--- src/rtl/knn_dist_sched_if.sv ---
// Bus between the k-NN scheduler (master) and the Manhattan distance unit (slave):
// a valid/ready request channel carrying two points, and a valid/yumi result channel.
interface knn_dist_sched_if #(
   parameter int WIDTH = 4
);
   logic                 dm_valid_o;
   logic                 dm_ready_i;
   logic [WIDTH-1:0]     dm_x1_o;
   logic [WIDTH-1:0]     dm_y1_o;
   logic [WIDTH-1:0]     dm_x2_o;
   logic [WIDTH-1:0]     dm_y2_o;
   logic                 dm_valid_i;
   logic [2*WIDTH-1:0]   dm_dist_i;
   logic                 dm_yumi_o;

   modport master (
      output dm_valid_o, dm_x1_o, dm_y1_o, dm_x2_o, dm_y2_o, dm_yumi_o,
      input  dm_ready_i, dm_valid_i, dm_dist_i
   );

   modport slave (
      input  dm_valid_o, dm_x1_o, dm_y1_o, dm_x2_o, dm_y2_o, dm_yumi_o,
      output dm_ready_i, dm_valid_i, dm_dist_i
   );
endinterface

--- src/rtl/knn_dist_sched.sv ---
// k-NN distance scheduler: stores N_PTS labelled points, streams each one with a latched
// query to the distance unit, and keeps a sorted list of the K nearest (distance, label).
module knn_dist_sched #(
   parameter int WIDTH = 4,
   parameter int N_PTS = 8,
   parameter int K     = 3,
   parameter int LBL_W = 2,
   localparam int AW   = (N_PTS > 1) ? $clog2(N_PTS) : 1,
   localparam int DW   = 2 * WIDTH
) (
   input  logic                 clk_i,
   input  logic                 rst_ni,
   input  logic                 pt_we_i,
   input  logic [AW-1:0]        pt_addr_i,
   input  logic [WIDTH-1:0]     pt_x_i,
   input  logic [WIDTH-1:0]     pt_y_i,
   input  logic [LBL_W-1:0]     pt_lbl_i,
   input  logic                 start_i,
   input  logic [WIDTH-1:0]     qx_i,
   input  logic [WIDTH-1:0]     qy_i,
   knn_dist_sched_if.master     dm,
   output logic                 busy_o,
   output logic                 done_o,
   output logic [K*DW-1:0]      knn_dist_o,
   output logic [K*LBL_W-1:0]   knn_lbl_o
);
   typedef enum logic [1:0] {S_IDLE, S_ISSUE, S_COLLECT, S_DONE} state_t;

   state_t            state_q, state_d;
   logic [AW-1:0]     idx_q, idx_d;
   logic [WIDTH-1:0]  qx_q, qx_d, qy_q, qy_d;
   logic [DW-1:0]     dist_q [K];
   logic [DW-1:0]     dist_d [K];
   logic [LBL_W-1:0]  lbl_q  [K];
   logic [LBL_W-1:0]  lbl_d  [K];

   logic [WIDTH-1:0]  mem_x_q   [N_PTS];
   logic [WIDTH-1:0]  mem_y_q   [N_PTS];
   logic [LBL_W-1:0]  mem_lbl_q [N_PTS];
   logic              mem_we;
   logic [31:0]       addr_ext;

   logic [K-1:0]      lt;
   logic [DW-1:0]     ins_dist [K];
   logic [LBL_W-1:0]  ins_lbl  [K];
   logic [LBL_W-1:0]  cur_lbl;

   // Writes are only honoured while idle so a running search sees a frozen point set.
   assign addr_ext = 32'(pt_addr_i);
   assign mem_we   = pt_we_i && (state_q == S_IDLE) && (addr_ext < 32'(N_PTS));

   // Point memory write port (contents survive reset).
   always_ff @(posedge clk_i) begin
      if (mem_we) begin
         mem_x_q[pt_addr_i]   <= pt_x_i;
         mem_y_q[pt_addr_i]   <= pt_y_i;
         mem_lbl_q[pt_addr_i] <= pt_lbl_i;
      end
   end

   assign cur_lbl    = mem_lbl_q[idx_q];
   assign dm.dm_x1_o = qx_q;
   assign dm.dm_y1_o = qy_q;
   assign dm.dm_x2_o = mem_x_q[idx_q];
   assign dm.dm_y2_o = mem_y_q[idx_q];
   assign busy_o     = (state_q != S_IDLE);

   // Sorted-insert network: the list is ascending, so lt[] is a thermometer code.
   // Slot j takes the new entry at the first strict-less slot and the shifted-down
   // neighbour above it; equal distances never displace, keeping earlier points lower.
   genvar gi;
   generate
      for (gi = 0; gi < K; gi++) begin : g_ins
         assign lt[gi] = (dm.dm_dist_i < dist_q[gi]);
         if (gi == 0) begin : g_first
            assign ins_dist[gi] = lt[gi] ? dm.dm_dist_i : dist_q[gi];
            assign ins_lbl[gi]  = lt[gi] ? cur_lbl      : lbl_q[gi];
         end else begin : g_rest
            assign ins_dist[gi] = lt[gi-1] ? dist_q[gi-1] : (lt[gi] ? dm.dm_dist_i : dist_q[gi]);
            assign ins_lbl[gi]  = lt[gi-1] ? lbl_q[gi-1]  : (lt[gi] ? cur_lbl      : lbl_q[gi]);
         end
         assign knn_dist_o[gi*DW +: DW]       = dist_q[gi];
         assign knn_lbl_o[gi*LBL_W +: LBL_W]  = lbl_q[gi];
      end
   endgenerate

   // Next-state, handshake outputs and list update.
   always_comb begin
      state_d       = state_q;
      idx_d         = idx_q;
      qx_d          = qx_q;
      qy_d          = qy_q;
      dist_d        = dist_q;
      lbl_d         = lbl_q;
      dm.dm_valid_o = 1'b0;
      dm.dm_yumi_o  = 1'b0;
      done_o        = 1'b0;
      case (state_q)
         S_IDLE: begin
            if (start_i) begin
               qx_d  = qx_i;
               qy_d  = qy_i;
               idx_d = '0;
               for (int j = 0; j < K; j++) begin
                  dist_d[j] = '1;
                  lbl_d[j]  = '0;
               end
               state_d = S_ISSUE;
            end
         end
         S_ISSUE: begin
            dm.dm_valid_o = 1'b1;
            if (dm.dm_ready_i) state_d = S_COLLECT;
         end
         S_COLLECT: begin
            dm.dm_yumi_o = dm.dm_valid_i;
            if (dm.dm_valid_i) begin
               dist_d = ins_dist;
               lbl_d  = ins_lbl;
               if (idx_q == AW'(N_PTS - 1)) begin
                  state_d = S_DONE;
               end else begin
                  idx_d   = idx_q + AW'(1);
                  state_d = S_ISSUE;
               end
            end
         end
         default: begin
            done_o  = 1'b1;
            state_d = S_IDLE;
         end
      endcase
   end

   // State, query and result registers; reset abandons any search in flight.
   always_ff @(posedge clk_i or negedge rst_ni) begin
      if (!rst_ni) begin
         state_q <= S_IDLE;
         idx_q   <= '0;
         qx_q    <= '0;
         qy_q    <= '0;
         for (int j = 0; j < K; j++) begin
            dist_q[j] <= '1;
            lbl_q[j]  <= '0;
         end
      end else begin
         state_q <= state_d;
         idx_q   <= idx_d;
         qx_q    <= qx_d;
         qy_q    <= qy_d;
         dist_q  <= dist_d;
         lbl_q   <= lbl_d;
      end
   end
endmodule

--- src/flat_wrapper.sv ---
// flat-port wrapper written by rule: the top's interface ports become plain ports
module knn_dist_sched_flat 
#(
   parameter int WIDTH = 4,
   parameter int N_PTS = 8,
   parameter int K     = 3,
   parameter int LBL_W = 2,
   localparam int AW   = (N_PTS > 1) ? $clog2(N_PTS) : 1,
   localparam int DW   = 2 * WIDTH
)
  (clk_i, rst_ni, pt_we_i, pt_addr_i, pt_x_i, pt_y_i, pt_lbl_i, start_i, qx_i, qy_i, busy_o, done_o, knn_dist_o, knn_lbl_o, dm_dm_valid_o, dm_dm_x1_o, dm_dm_y1_o, dm_dm_x2_o, dm_dm_y2_o, dm_dm_yumi_o, dm_dm_ready_i, dm_dm_valid_i, dm_dm_dist_i);
  knn_dist_sched_if #(.WIDTH(WIDTH)) dm_i ();
  input  logic clk_i;
  input  logic rst_ni;
  input  logic pt_we_i;
  input  logic [AW-1:0] pt_addr_i;
  input  logic [WIDTH-1:0] pt_x_i;
  input  logic [WIDTH-1:0] pt_y_i;
  input  logic [LBL_W-1:0] pt_lbl_i;
  input  logic start_i;
  input  logic [WIDTH-1:0] qx_i;
  input  logic [WIDTH-1:0] qy_i;
  output logic busy_o;
  output logic done_o;
  output logic [K*DW-1:0] knn_dist_o;
  output logic [K*LBL_W-1:0] knn_lbl_o;
  output wire logic [$bits(dm_i.dm_valid_o)-1:0] dm_dm_valid_o;
  output wire logic [$bits(dm_i.dm_x1_o)-1:0] dm_dm_x1_o;
  output wire logic [$bits(dm_i.dm_y1_o)-1:0] dm_dm_y1_o;
  output wire logic [$bits(dm_i.dm_x2_o)-1:0] dm_dm_x2_o;
  output wire logic [$bits(dm_i.dm_y2_o)-1:0] dm_dm_y2_o;
  output wire logic [$bits(dm_i.dm_yumi_o)-1:0] dm_dm_yumi_o;
  input wire logic [$bits(dm_i.dm_ready_i)-1:0] dm_dm_ready_i;
  input wire logic [$bits(dm_i.dm_valid_i)-1:0] dm_dm_valid_i;
  input wire logic [$bits(dm_i.dm_dist_i)-1:0] dm_dm_dist_i;
  assign dm_dm_valid_o = dm_i.dm_valid_o;
  assign dm_dm_x1_o = dm_i.dm_x1_o;
  assign dm_dm_y1_o = dm_i.dm_y1_o;
  assign dm_dm_x2_o = dm_i.dm_x2_o;
  assign dm_dm_y2_o = dm_i.dm_y2_o;
  assign dm_dm_yumi_o = dm_i.dm_yumi_o;
  assign dm_i.dm_ready_i = dm_dm_ready_i;
  assign dm_i.dm_valid_i = dm_dm_valid_i;
  assign dm_i.dm_dist_i = dm_dm_dist_i;
  knn_dist_sched #(.WIDTH(WIDTH), .N_PTS(N_PTS), .K(K), .LBL_W(LBL_W)) u_core (.clk_i(clk_i), .rst_ni(rst_ni), .pt_we_i(pt_we_i), .pt_addr_i(pt_addr_i), .pt_x_i(pt_x_i), .pt_y_i(pt_y_i), .pt_lbl_i(pt_lbl_i), .start_i(start_i), .qx_i(qx_i), .qy_i(qy_i), .dm(dm_i), .busy_o(busy_o), .done_o(done_o), .knn_dist_o(knn_dist_o), .knn_lbl_o(knn_lbl_o));
endmodule
--- config.mk ---
export PLATFORM = asap7
export DESIGN_NAME = knn_dist_sched_flat
export DESIGN_NICKNAME = d
export VERILOG_FILES = /design/src/rtl/knn_dist_sched_if.sv /design/src/rtl/knn_dist_sched.sv /design/src/flat_wrapper.sv
export SDC_FILE = /design/constraint.sdc
export NUM_CORES = 1
export LEC_CHECK = 0
export BUFFER_PORTS_ARGS = -buffer_cell BUFx2_ASAP7_75t_R
export CAP_MARGIN = 20
export CORE_MARGIN = 1.2
export CORE_UTILIZATION = 49
export CORNER = TC
export DETAILED_ROUTE_END_ITERATION = 10
export GPL_TIMING_DRIVEN = 0
export HOLD_SLACK_MARGIN = 6.0
export PLACE_DENSITY = 0.78
export SETUP_SLACK_MARGIN = 20.0
export SLEW_MARGIN = 15
export SYNTH_ARGS = -nofsm -noshare
export SYNTH_HDL_FRONTEND = slang
export SYNTH_SLANG_ARGS = --single-unit
--- constraint.sdc ---
# times in ps, capacitances in fF
create_clock -name clk_i -period 330 [get_ports clk_i]
set_clock_uncertainty 10 [all_clocks]
set_input_delay 49.5 -clock clk_i [delete_from_list [all_inputs] [get_ports clk_i]]
set_output_delay 49.5 -clock clk_i [all_outputs]
set_load 2 [all_outputs]
---- After elaboration in Yosys (flattened, before gate mapping) ----
Memory sizes are Yosys's and may differ from the RTL's.
Cells that the tools add are included.
W data, S select, Z words.
operators by class
  add/subtract/negate cells ............... 1
  reductions and logical operators ........ 12
  $lt $le $gt $ge ......................... 4
  muxes and demuxes ....................... 30
  equal/unequal tests ..................... 10
operators with widths
  kind                   count
  $mux W24               2
  $pmux W24 S2           1
  $mux W8                5
  $lt A8 B8 Y1           3
  $mux W2                9
  $reduce_and A4 Y1      4
  $mux W6                2
  $pmux W6 S2            1
  $mux W3                3
  $ne A2 B2 Y1 const B   4
  $ne A3 B1 Y1 const B   2
  $pmux W2 S3            1
  $pmux W3 S2            1
  $mux W1                5
  $lt A3 B4 Y1 const B   1
  $reduce_bool A2 Y1     2
  $add A3 B1 Y3 const B  1
  $eq A3 B3 Y1 const B   1
  $reduce_and A3 Y1      1
  $reduce_or A3 Y1       1
  $eq A2 B1 Y1 const B   1
  $eq A2 B2 Y1 const B   1
  $logic_and A1 B1 Y1    2
  $logic_not A2 Y1       1
  2 further kinds        2
storage, ports and cells
  bits in writable memories ............... 80
  word-level logic and storage cells ...... 70
  output and inout bits ................... 50
  memories kept ........................... 3
  register bits ........................... 43
memories
  memory            depth  bits a word  read ports  clocked after memory_dff  write ports  line                  source
  u_core.mem_x_q    8      4            1           0                         1            knn_dist_sched.sv:37  logic [WIDTH-1:0] mem_x_q [N_PTS];
  u_core.mem_y_q    8      4            1           0                         1            knn_dist_sched.sv:38  logic [WIDTH-1:0] mem_y_q [N_PTS];
  u_core.mem_lbl_q  8      2            1           0                         1            knn_dist_sched.sv:39  logic [LBL_W-1:0] mem_lbl_q [N_PTS];

---- Logic depth before layout (Yosys ltp) ----
Gate-level depths: netlist of run 1.
  depth after elaboration ................. 5
  depth in mapped cells ................... 10
  gate-level depth less buffers ........... 7

---- Least setup slack after synthesis of run 1 ----
No wires, ideal clock.
  kind .................................... reg2reg
  start point ............................. register u_core.dist_q, in the netlist u_core.knn_dist_o[6]
  end point ............................... register u_core.dist_q, in the netlist u_core.knn_dist_o[14]
  data arrival time ....................... 333.5 ps
  period minus slack after synthesis ...... 362.7 ps
  cell stages (with the launch flop) ...... 10
  path slack .............................. -32.7 ps
  library setup time ...................... 19.2 ps
  path through ............................ DFFASRHQNx1 -> XOR2x2 -> OA211x2 -> OA211x2 -> AO222x2 -> BUFx3 -> BUFx3 -> NOR2x1 -> AO21x1 -> OA31x2
on the way
  longest elaborated chain between the ends .. 4
  elaborated cells on any way between the ends .. 6
ends and longest elaborated chain
  item                      line                   source
  start: declaration        knn_dist_sched.sv:32   logic [DW-1:0] dist_q [K];
  start signal: assignment  knn_dist_sched.sv:151  dist_q <= dist_d;
  $lt A8 B8 Y1              knn_dist_sched.sv:74   assign lt[gi] = (dm.dm_dist_i < dist_q[gi]);
  $mux W8                   knn_dist_sched.sv:79   assign ins_dist[gi] = lt[gi-1] ? dist_q[gi-1] : (lt[gi] ? dm.dm_dist_i : dist_q[gi]);
  $mux W24                  knn_dist_sched.sv:117  if (dm.dm_valid_i) begin
  $pmux W24 S2              knn_dist_sched.sv:98   case (state_q)
Several ways; a longest one is shown, not always the timed one. The select of a mux whose other input is x is not followed.
A chain may end at the register's enable or synchronous reset.

---- Worst setup path after layout of run 1 ----
  start point ............................. register u_core.idx_q[1]
  end point ............................... output port dm_dm_y2_o[1]
on the way
  longest elaborated chain between the ends .. 1
ends and longest elaborated chain
  item                      line                   source
  start: declaration        knn_dist_sched.sv:30   logic [AW-1:0] idx_q, idx_d;
  start signal: assignment  knn_dist_sched.sv:148  idx_q <= idx_d;
  $mem_v2 Z8 W4             -
  end: declaration          flat_wrapper.sv:31     output wire logic [$bits(dm_i.dm_y2_o)-1:0] dm_dm_y2_o;
Every way passes these cells.

==> impl_metrics.tcl, run 1 <==
set metrics [dict create \
    gp_congestion 0.549 \
    drv_slew 0 \
    dp_cells 953 \
    cp_max_fo 5 \
    grt_max_degree 44 \
    dieArea_sq_um 265 \
    cts_tree "done" \
    reg2reg_depth 8 \
    status "finished with violations" \
    register_area_sq_um 39.6 \
    rsz0062_at_grt "yes" \
    drtIter0Drc 197 \
    dominantRegCellSynth "DFFHQNx1" \
    port_buffers 78 \
    ys_seq_area_share_pct 42.0 \
    num_rows 50 \
    ant_nets 0 \
    drcViolationCount 0 \
    critPathKind "register to output port" \
    ff2ff_setup_slack_ps -41 \
    gr-total-overflow 0 \
    p_clk_share_pct 19.1 \
    via_per_inst 6.80 \
    p_per_area_nw_per_um2 23700 \
    final_nets 978 \
    ir_drop_mv 7.31 \
    htreeDepth 4 \
    power.share.switching_pct 33.7 \
    fmax_mhz 2570 \
    core_sq_um 187 \
    r2r_start "u_core.knn_dist_o[7]" \
    n_antenna_cell 0 \
    drive_gt1_share_pct 40.3 \
    multiInputGateArea_sq_um 47.5 \
    area_growth_syn_to_layout_pct 28.0 \
    pin_count 85 \
    grtUsageTotal_pct 9.70 \
    critPathSlowestCell "DFFASRHQNx1" \
    fin_ws_ps -59.4 \
    ys_seq_elements 123 \
    p_leak_nw 104 \
    yosysWarningCount 1 \
    seq_power_share_pct 33.1 \
    violations "negative setup slack" \
    postPlaceCellArea_sq_um 105 \
    die_height_um 16.3 \
    cts_num_sinks 123 \
    cp-start-kind "register" \
    synthCells 733 \
    synth_largest_area_cell "DFFHQNx1" \
    hold-worst-slack_ps 10.4 \
    initial_utilization_pct 50.6 \
    hold_depth 4 \
    slew_headroom_pct 28.1 \
    worst-slew-pin-transition_ps 230 \
    die_w_um 16.3 \
    worstHoldStart "qy_i[1]" \
    syn_area_sq_um 94.4 \
    hold_class "input port to register" \
    final_cell_area_sq_um 121 \
    internal_power_mw 1.89 \
    synth.most_common_cell "AO21x1" \
    fin_crit_sh_pct 118 \
    cp_cell_sequence "INVx1 -> BUFx6f -> BUFx6f -> OA211x2 -> OR3x1 -> OA21x2 -> BUFx6f" \
    wl_per_cell_um 1.98 \
    fillers 940 \
    finalCriticalPeriod_ps 389 \
    cts.path.max_buffers 2 \
    cts_made_buffers 17 \
    avgSynthCellArea_sq_um 0.129 \
    cp-end-kind "output port" \
    synth_commonest_cells "AO21x1, INVx1, DFFHQNx1, NAND2x1, NOR2x1" \
    whs_endpoint "u_core.dm.dm_y1_o[1]" \
    synthArstFlopShare_pct 35.0 \
    power.share.combinational_pct 47.8 \
    timing_hold_violations_final 0 \
    r2r_end "u_core.knn_dist_o[12]" \
    cts_root_buf "BUFx4" \
    yosys.area.top_type_share_pct 24.7 \
    clock_latency_ps 84 \
    max-cap-violations 0 \
    post-dp-hpwl_um 1390 \
    setup_viol 37 \
    synthTopCellsByArea "DFFHQNx1, DFFASRHQNx1, AO21x1" \
    grt_pass1_vias 6668 \
    critical-path-max-stage-delay_ps 72 \
    fin_cells 1056 \
    firstDrtPassIters 4 \
    power.switching_mw 0.964 \
    cp.required_ps 271 \
    via_count 7185 \
    wl_um 2090 \
    ys_types 29 \
    cp_data_arrival_time_ps 330 \
    cp_common_cell "BUFx6f" \
    path_clk_slew_ps 16 \
    grt_pass1_wl_um 3280 \
]
## layout make-up
cell class                 instances  share of cell area [%]
clock inverter                    11                    1.58
clock buffer                      21                    4.04
timing repair buffer             149                    10.5
sequential                       123                    32.8
inverter                          82                    2.98
tie                               43                    1.56
tap                              100                    2.41
buffer                            52                    4.73
multi-input combinational        475                    39.4
## flip-flops by register name, summed over array words and instances (netlist names)
| name | cells |
|---|---|
| u_core.mem_lbl_q | 16 |
| u_core.idx_q | 3 |
| u_core.mem_x_q | 32 |
| u_core.knn_lbl_o | 6 |
| u_core.dm.dm_y1_o | 4 |
| u_core.mem_y_q | 32 |
| u_core.knn_dist_o | 24 |
| u_core.state_q | 2 |
| u_core.dm.dm_x1_o | 4 |
## metal layers
metal | routed length (um) | GRT usage, % | vias up
M6 | 0 | 0 | 0
M2 | 762 | 21.2 | 3882
M7 | 0 | 0 | -
M4 | 216 | 2.64 | 63
M3 | 1060 | 20.6 | 437
M1 | - | - | 2803
M5 | 52 | 2.47 | 0
## placed cells by master (no fill, tap or decap), types with 4 or more instances in the layout
| cell type | count |
|---|---|
| CKINVDCx5p33 | 4 |
| AO22x1 | 7 |
| BUFx6f | 31 |
| NAND2x2 | 7 |
| TIEHIx1 | 43 |
| BUFx10 | 17 |
| OA211x2 | 36 |
| DFFASRHQNx1 | 43 |
| AOI21x1 | 12 |
| OR2x2 | 21 |
| AO32x1 | 4 |
| INVx5 | 4 |
| NOR2x1 | 70 |
| BUFx12f | 6 |
| INVx1 | 81 |
| AND2x2 | 19 |
| OAI21x1 | 7 |
| AND3x1 | 12 |
| AO21x1 | 98 |
| XOR2x2 | 12 |
| OA21x2 | 44 |
| NAND2x1 | 73 |
| AOI211x1 | 8 |
| BUFx3 | 17 |
| OR3x1 | 26 |
| OA31x2 | 7 |
| BUFx2 | 144 |
| DFFHQNx1 | 80 |
## what timing repair did
item,in CTS,in global routing
hold buffers,41,2
gates resized for setup,52,18
setup buffers,20,5
endpoints found under the hold margin,114,14
setup endpoints to repair,40,39
pin swaps,14,6
cloned,3,0
## power groups by stage
stage	logic [mW]	clock network [mW]	registers, mW
after global routing	1.42	0.563	0.959
after CTS	1.31	0.547	0.943
after detailed placement	1.15	0	0.961
final	1.37	0.545	0.947
after floorplan	0.950	0	0.946
after global placement	1.14	0	0.960
## through the flow
step	worst slack, ps	power, mW	utilization [%]	TNS, ps
6_report	-59.4	2.86	64.7	-961
3_5_place_dp	-35.8	2.11	56.4	-866
3_3_place_gp	-33.6	2.10	56.4	-819
4_1_cts	-55.5	2.80	63.9	-843
2_1_floorplan	-24.4	1.90	-	-288
5_1_grt	-67.1	2.94	64.7	-1166
## kinds of logic after synthesis
group           count (synthesis)  synth area share [%]
fa+ha+maj                       3                 0.417
simple gates                  233                  21.7
xor+xnor                       12                  2.04
flops                         123                  42.0
compound gates                227                  25.8
buf+inv                       134                  8.06
other cells                     1                0.0463
## worst max-delay path: cells and delay by family, from the launching register on
family	cells	cell delay [ps]
and+or+nand+nor	1	33
DFF	1	72
AOI/OAI and AO/OA	2	56
buffers and inverters	4	83
## worst max path at each step
stage | from | cells past startpoint | slack (ps) | end
after floorplan | u_core.knn_dist_o[6] | 8 | -24 | u_core.knn_dist_o[15]
after global placement | u_core.knn_dist_o[6] | 8 | -34 | u_core.knn_dist_o[15]
after detailed placement | u_core.knn_dist_o[6] | 9 | -36 | u_core.knn_dist_o[14]
after CTS | u_core.idx_q[1] | 7 | -55 | dm_dm_y2_o[0]
after global routing | u_core.idx_q[1] | 7 | -67 | dm_dm_y2_o[0]
final | u_core.idx_q[1] | 7 | -59 | dm_dm_y2_o[1]
Power figures use the tool's default switching activity.
==> run 2, diff against run 1 <==
- ABC_AREA: default -> 1
- TNS_END_PERCENT: default -> 5
==> run 2 against run 1 <==
The flow still finishes with violations (negative setup slack). Count of clock-buffer cells in the layout down 1. Via count up 6.2%. Die area up 7.5%. Cell area up 5.6%. Clock power up 2%. Cell count up 8.0%. First-iteration DRC count down 32%. Worst hold slack worse by 2.8 ps. Critical path type unchanged. Largest cell class unchanged.
==> impl_metrics.tcl, run 2 <==
set metrics [dict create \
    status "finished with violations" \
    violations "negative setup slack" \
    cts_tree "done" \
    fin_cells 1140 \
    cp-start-kind "register" \
    ir_drop_mv 7.24 \
    avgSynthCellArea_sq_um 0.127 \
    critPathKind "register to output port" \
    p_per_area_nw_per_um2 25500 \
    internal_power_mw 1.94 \
    p_clk_share_pct 17.0 \
    cts_num_sinks 123 \
    gr-total-overflow 0 \
    final_cell_mix "BUFx2, AO21x1, NOR2x1" \
    via_count 7631 \
    yosys.area.top_type_share_pct 22.7 \
    grtUsageTotal_pct 9.75 \
    ys_seq_elements 123 \
    seq_power_share_pct 31.1 \
    hold-worst-slack_ps 7.51 \
    ys_seq_area_share_pct 38.6 \
    dominantRegCellSynth "DFFHQNx1" \
    port_buffers 78 \
    firstDrtPassIters 3 \
    ys_types 33 \
    path_clk_slew_ps 16 \
    synth_commonest_cells "AO21x1, NOR2x1, INVx1" \
    clock_latency_ps 87 \
    dieArea_sq_um 285 \
    post-dp-hpwl_um 1580 \
    power.switching_mw 1.31 \
    final_nets 1056 \
    setup_viol 28 \
    wl_um 2250 \
    cts_root_buf "BUFx4" \
    num_rows 53 \
    timing_hold_violations_final 0 \
    cts_made_buffers 17 \
    wl_per_cell_um 1.98 \
    grt_pass1_wl_um 3530 \
    syn_area_sq_um 103 \
    cp_data_arrival_time_ps 326 \
    drv_slew 0 \
    drcViolationCount 0 \
    final_cell_area_sq_um 128 \
    layout_commonest_cell "BUFx2" \
    synthArstFlopShare_pct 35.0 \
    post-route-util_pct 61.8 \
    cp_max_fo 5 \
    core_sq_um 206 \
    rsz0062_at_grt "yes" \
    ff2ff_setup_slack_ps -20 \
    pin_count 85 \
    synthTopCellsByArea "DFFHQNx1, DFFASRHQNx1, AO21x1" \
    power.share.combinational_pct 51.9 \
    dp_cells 1035 \
    slew_headroom_pct 27.8 \
    die_height_um 16.9 \
    initial_utilization_pct 49.8 \
    yosysWarningCount 1 \
    finalCriticalPeriod_ps 386 \
    dp_worst_setup_slack_ps -41.9 \
    htreeDepth 4 \
    cp-end-kind "output port" \
    gp_congestion 0.560 \
    fin_ws_ps -56.0 \
    p_leak_nw 97.3 \
    worst-slew-pin-transition_ps 231 \
    fin_crit_sh_pct 117 \
    fmax_mhz 2590 \
    drtIter0Drc 134 \
    synthCells 809 \
    die_w_um 16.9 \
    postPlaceCellArea_sq_um 113 \
    cts.path.max_buffers 2 \
    grt_max_degree 44 \
    synth_largest_area_cell "DFFHQNx1" \
    ant_nets 0 \
    max-cap-violations 0 \
    area_growth_syn_to_layout_pct 24.2 \
    grt_pass1_vias 6946 \
    n_antenna_cell 0 \
    fillers 1032 \
    power.share.switching_pct 40.4 \
    hold_class "input port to register" \
    drive_gt1_share_pct 29.8 \
    cp.required_ps 271 \
    via_per_inst 6.69 \
]
run 2: cell types whose count changed after synthesis, sizes merged, moves of 8 or more:
cell | before | now
OAI21 | 7 | 58
NAND3 | 0 | 20
OR2 | 21 | 6
AO21 | 99 | 123
OA21 | 44 | 4
INV | 82 | 98
NOR2 | 70 | 126
AOI211 | 8 | 0
OR3 | 26 | 7
AOI21 | 12 | 32
OA211 | 36 | 5
run 2: logic make-up after synthesis:
group,Yosys count,share of synthesized area [%]
buffers and inverters,149,8.35
flip-flops,123,38.6
adder cells (fa/ha/maj),1,0.128
AND/OR/NAND/NOR,274,25.1
AO/OA/AOI/OAI,241,24.6
other,1,0.0426
XOR/XNOR,20,3.15
run 2: what timing repair did:
action,4_1_cts,5_1_grt
setup endpoints to repair,39,39
resized for setup,51,7
pin swaps,24,20
hold endpoints to repair,120,20
setup buffers,8,0
hold buffers,55,10
run 2: path summary, 6_finish.rpt:
| kind | startpoint | to | cells after the start |
|---|---|---|---|
| max in group asynchronous | rst_ni | u_core.knn_dist_o[3] | 2 |
| worst max register to register | u_core.knn_dist_o[7] | u_core.knn_lbl_o[2] | 9 |
| worst min-delay path | dm_dm_dist_i[2] | u_core.knn_dist_o[2] | 4 |
| min in group asynchronous | rst_ni | u_core.dm.dm_x1_o[0] | 2 |
| worst max-delay path | u_core.idx_q[0] | dm_dm_x2_o[1] | 8 |
| worst min register to register | u_core.knn_dist_o[0] | u_core.knn_dist_o[0] | 1 |
run 2: power by group through the flow:
stage	sequential [mW]	combinational, mW	clock, mW
2_1_floorplan	1.01	1.32	0
3_5_place_dp	1.02	1.58	0
6_report	1.01	1.69	0.554
3_3_place_gp	1.02	1.56	0
4_1_cts	1.01	1.68	0.557
5_1_grt	1.02	1.77	0.572
run 2: metrics by stage:
stage               total power [mW]  setup TNS [ps]
finish                          3.25            -693
global placement                2.59            -762
detailed placement              2.60            -827
floorplan                       2.33               0
CTS                             3.25            -608
global route                    3.37           -1004
run 2: area by class of cell:
class	count	area, sq um	area share (%)
Multi-Input combinational cell	536	55.0	43.1
Sequential cell	123	39.6	31.1
Timing Repair Buffer	151	11.4	8.91
Buffer	51	5.03	3.94
Clock buffer	20	4.68	3.67
Inverter	98	4.52	3.54
Tap cell	106	3.09	2.42
Clock inverter	12	2.33	1.83
Tie cell	43	1.88	1.47
run 2: worst max-delay path: stages (launching register included):
cell and delay (ps):
DFFASRHQNx1 55, BUFx3 24, BUFx6f 22, INVx6 10, BUFx6f 20, OR3x1 26, OA211x2 37, AOI22x1 18
BUFx3 24
run 2: metal layers:
metal / vias up / GRT usage (%) / part of all wire [%] / wire length (um)
M1: 2984 / - / - / -
M2: 4140 / 22.5 / 37 / 826
M3: 440 / 19.9 / 50 / 1120
M4: 67 / 2.68 / 11 / 243
M5: 0 / 2.36 / 2.6 / 58
M6: 0 / 0 / 0 / 0
M7: - / 0 / 0 / 0
==> run 3, diff against run 2 <==
==> constraint.sdc (replaced) <==
# times in ps, capacitances in fF
create_clock -name clk_i -period 330 [get_ports clk_i]
set_clock_uncertainty 10 [all_clocks]
set_input_delay 33 -clock clk_i [delete_from_list [all_inputs] [get_ports clk_i]]
set_output_delay 33 -clock clk_i [all_outputs]
set_load 2 [all_outputs]
==> run 3 against run 2 <==
The run still ends with negative setup slack unresolved. First-iteration DRC count decreased by 20%. Register-to-register slack improved by 2 ps. Setup slack better by 23 ps. Clock power rose by 4.7%. Core utilization increased by 0.43 points. Sequential share of layout area down 0.21 points. Sequential power is essentially flat. Cell count grew 1.7%. Count of clock-buffer cells in the layout rose by 2. Critical endpoint unchanged. Largest power group unchanged.
==> impl_metrics.tcl, run 3 (same netlist as run 2, synthesis figures left out) <==
set metrics [dict create \
    hold_class "input port to register" \
    num_rows 53 \
    cp-end-kind "output port" \
    path_buf_inv 5 \
    crit_end "dm_dm_x2_o[1]" \
    seq_power_share_pct 30.7 \
    tns_ps -521 \
    dieArea_sq_um 285 \
    power.switching_mw 1.31 \
    cts.path.max_buffers 2 \
    ff2ff_setup_slack_ps -18 \
    core_sq_um 206 \
    post-dp-hpwl_um 1570 \
    final_nets 1076 \
    drv_slew 0 \
    port_buffers 78 \
    via_per_inst 6.74 \
    internal_power_mw 1.98 \
    layout_commonest_cell "BUFx2" \
    fillers 1066 \
    initial_utilization_pct 49.8 \
    cts_made_buffers 17 \
    cp_cell_sequence "BUFx3 -> BUFx6f -> INVx6 -> BUFx6f -> OR3x1 -> OA211x2 -> AOI22x1 -> BUFx3" \
    r2r_start "u_core.knn_dist_o[6]" \
    reg2reg_depth 9 \
    timing_hold_violations_final 0 \
    setup_viol 26 \
    status "finished with violations" \
    fin_cells 1159 \
    ant_nets 0 \
    cts_tree "done" \
    power.share.switching_pct 39.7 \
    critPathKind "register to output port" \
    area_growth_syn_to_layout_pct 25.0 \
    hold-worst-slack_ps 9.17 \
    final_cell_mix "BUFx2, AO21x1, NOR2x1" \
    crit_cells 8 \
    ir_drop_mv 6.58 \
    crit_family "buffers and inverters" \
    clock_latency_ps 85 \
    path_clk_slew_ps 16 \
    drtIter0Drc 107 \
    critPathSlowestCell "DFFASRHQNx1" \
    drcViolationCount 0 \
    pin_count 85 \
    p_total_mw 3.29 \
    n_antenna_cell 0 \
    wl_per_cell_um 1.99 \
    htreeDepth 4 \
    worst-slew-pin-transition_ps 164 \
    cp_max_fo 5 \
    critical-path-max-stage-delay_ps 54 \
    drive_gt1_share_pct 30.7 \
    r2r_end "u_core.knn_dist_o[15]" \
    timing.critical_path.from "u_core.idx_q[0]" \
    grt_max_degree 27 \
    slew_headroom_pct 48.8 \
    wl_um 2310 \
    cp-start-kind "register" \
    firstDrtPassIters 4 \
    dp_cells 1035 \
    die_height_um 16.9 \
    violations "negative setup slack" \
    cts_num_sinks 123 \
    p_clk_share_pct 17.6 \
    max-cap-violations 0 \
    grt_pass1_wl_um 3660 \
    gp_congestion 0.555 \
    grtUsageTotal_pct 10.1 \
    gr-total-overflow 0 \
    p_leak_nw 98.6 \
    grt_pass1_vias 7266 \
    fin_ws_ps -33.3 \
    p_per_area_nw_per_um2 25600 \
    fmax_mhz 2750 \
    rsz0062_at_grt "yes" \
    fin_crit_sh_pct 110 \
    die_w_um 16.9 \
    cts_root_buf "BUFx4" \
    via_count 7810 \
    finalCriticalPeriod_ps 363 \
    cp.required_ps 287 \
    cp_data_arrival_time_ps 320 \
    power.share.combinational_pct 51.6 \
]
run 3: power groups by stage:
stage                     combinational [mW]  clock (mW)  sequential [mW]
after detailed placement                1.58           0             1.02
final                                   1.70       0.580             1.01
after global routing                    1.78       0.595             1.03
after CTS                               1.69       0.581             1.01
after global placement                  1.56           0             1.02
after floorplan                         1.32           0             1.01
run 3: worst min path at each step:
stage | slack [ps] | from | depth (start not counted) | endpoint
floorplan | -4 | rst_ni | 0 | u_core.knn_dist_o[0]
global placement | 48 | qx_i[0] | 2 | u_core.dm.dm_x1_o[0]
detailed placement | 48 | qy_i[1] | 2 | u_core.dm.dm_y1_o[1]
CTS | 7 | pt_lbl_i[0] | 4 | u_core.mem_lbl_q[4][0]
global route | 6 | pt_y_i[3] | 4 | u_core.mem_y_q[3][3]
finish | 9 | pt_lbl_i[0] | 4 | u_core.mem_lbl_q[4][0]
run 3: routing by layer:
layer  vias to the layer above  routed length [um]  global-route usage, %  share of wire (%)
M7                           -                   0                      0                  0
M6                           0                   0                      0                  0
M5                           0                  65                   2.63                2.8
M4                          75                 250                   2.43                 11
M3                         487                1160                   21.0                 50
M2                        4222                 840                   23.2                 36
M1                        3026                   -                      -                  -
run 3: cell type report:
type                    instances  area, sq um  share of cell area [%]
plain buffers                  51         4.94                    3.85
clock buffers                  22         5.32                    4.14
clock inverters                 9         1.63                    1.27
inverters                      98         4.52                    3.52
multi-input cells             536         54.7                    42.6
flip-flops and latches        123         39.6                    30.8
well taps                     106         3.09                    2.41
tie cells                      43         1.88                    1.46
repair buffers                171         12.7                    9.91
run 3: stage by stage:
| stage | setup WS, ps | area, sq um | utilization (%) |
|---|---|---|---|
| finish | -33.3 | 128 | 62.3 |
| global route | -44.8 | 128 | 62.3 |
| CTS | -35.6 | 128 | 62.2 |
| detailed placement | -40.1 | 113 | 55.0 |
| global placement | -39.8 | 113 | 55.0 |
| floorplan | 7.84 | 105 | - |
run 3: repair_timing:
| action | CTS | global route |
|---|---|---|
| endpoints found under the hold margin | 130 | 0 |
| setup endpoints to repair | 39 | 39 |
| hold buffers | 86 | 0 |
| gates resized for setup | 41 | 5 |
| gates cloned | 0 | 0 |
| setup buffers | 7 | 0 |
| pin swaps | 14 | 11 |
run 3: worst register-to-register path, stage delays in order, from the launching register on:
cell and delay [ps]:
DFFASRHQNx1 78, XOR2x2 46, NAND2x2 12, NOR2x1 17, INVx1 18, NOR2x1 26, OAI21x1 20, OAI21x1 59
NAND2x1 20, NAND2x1 20
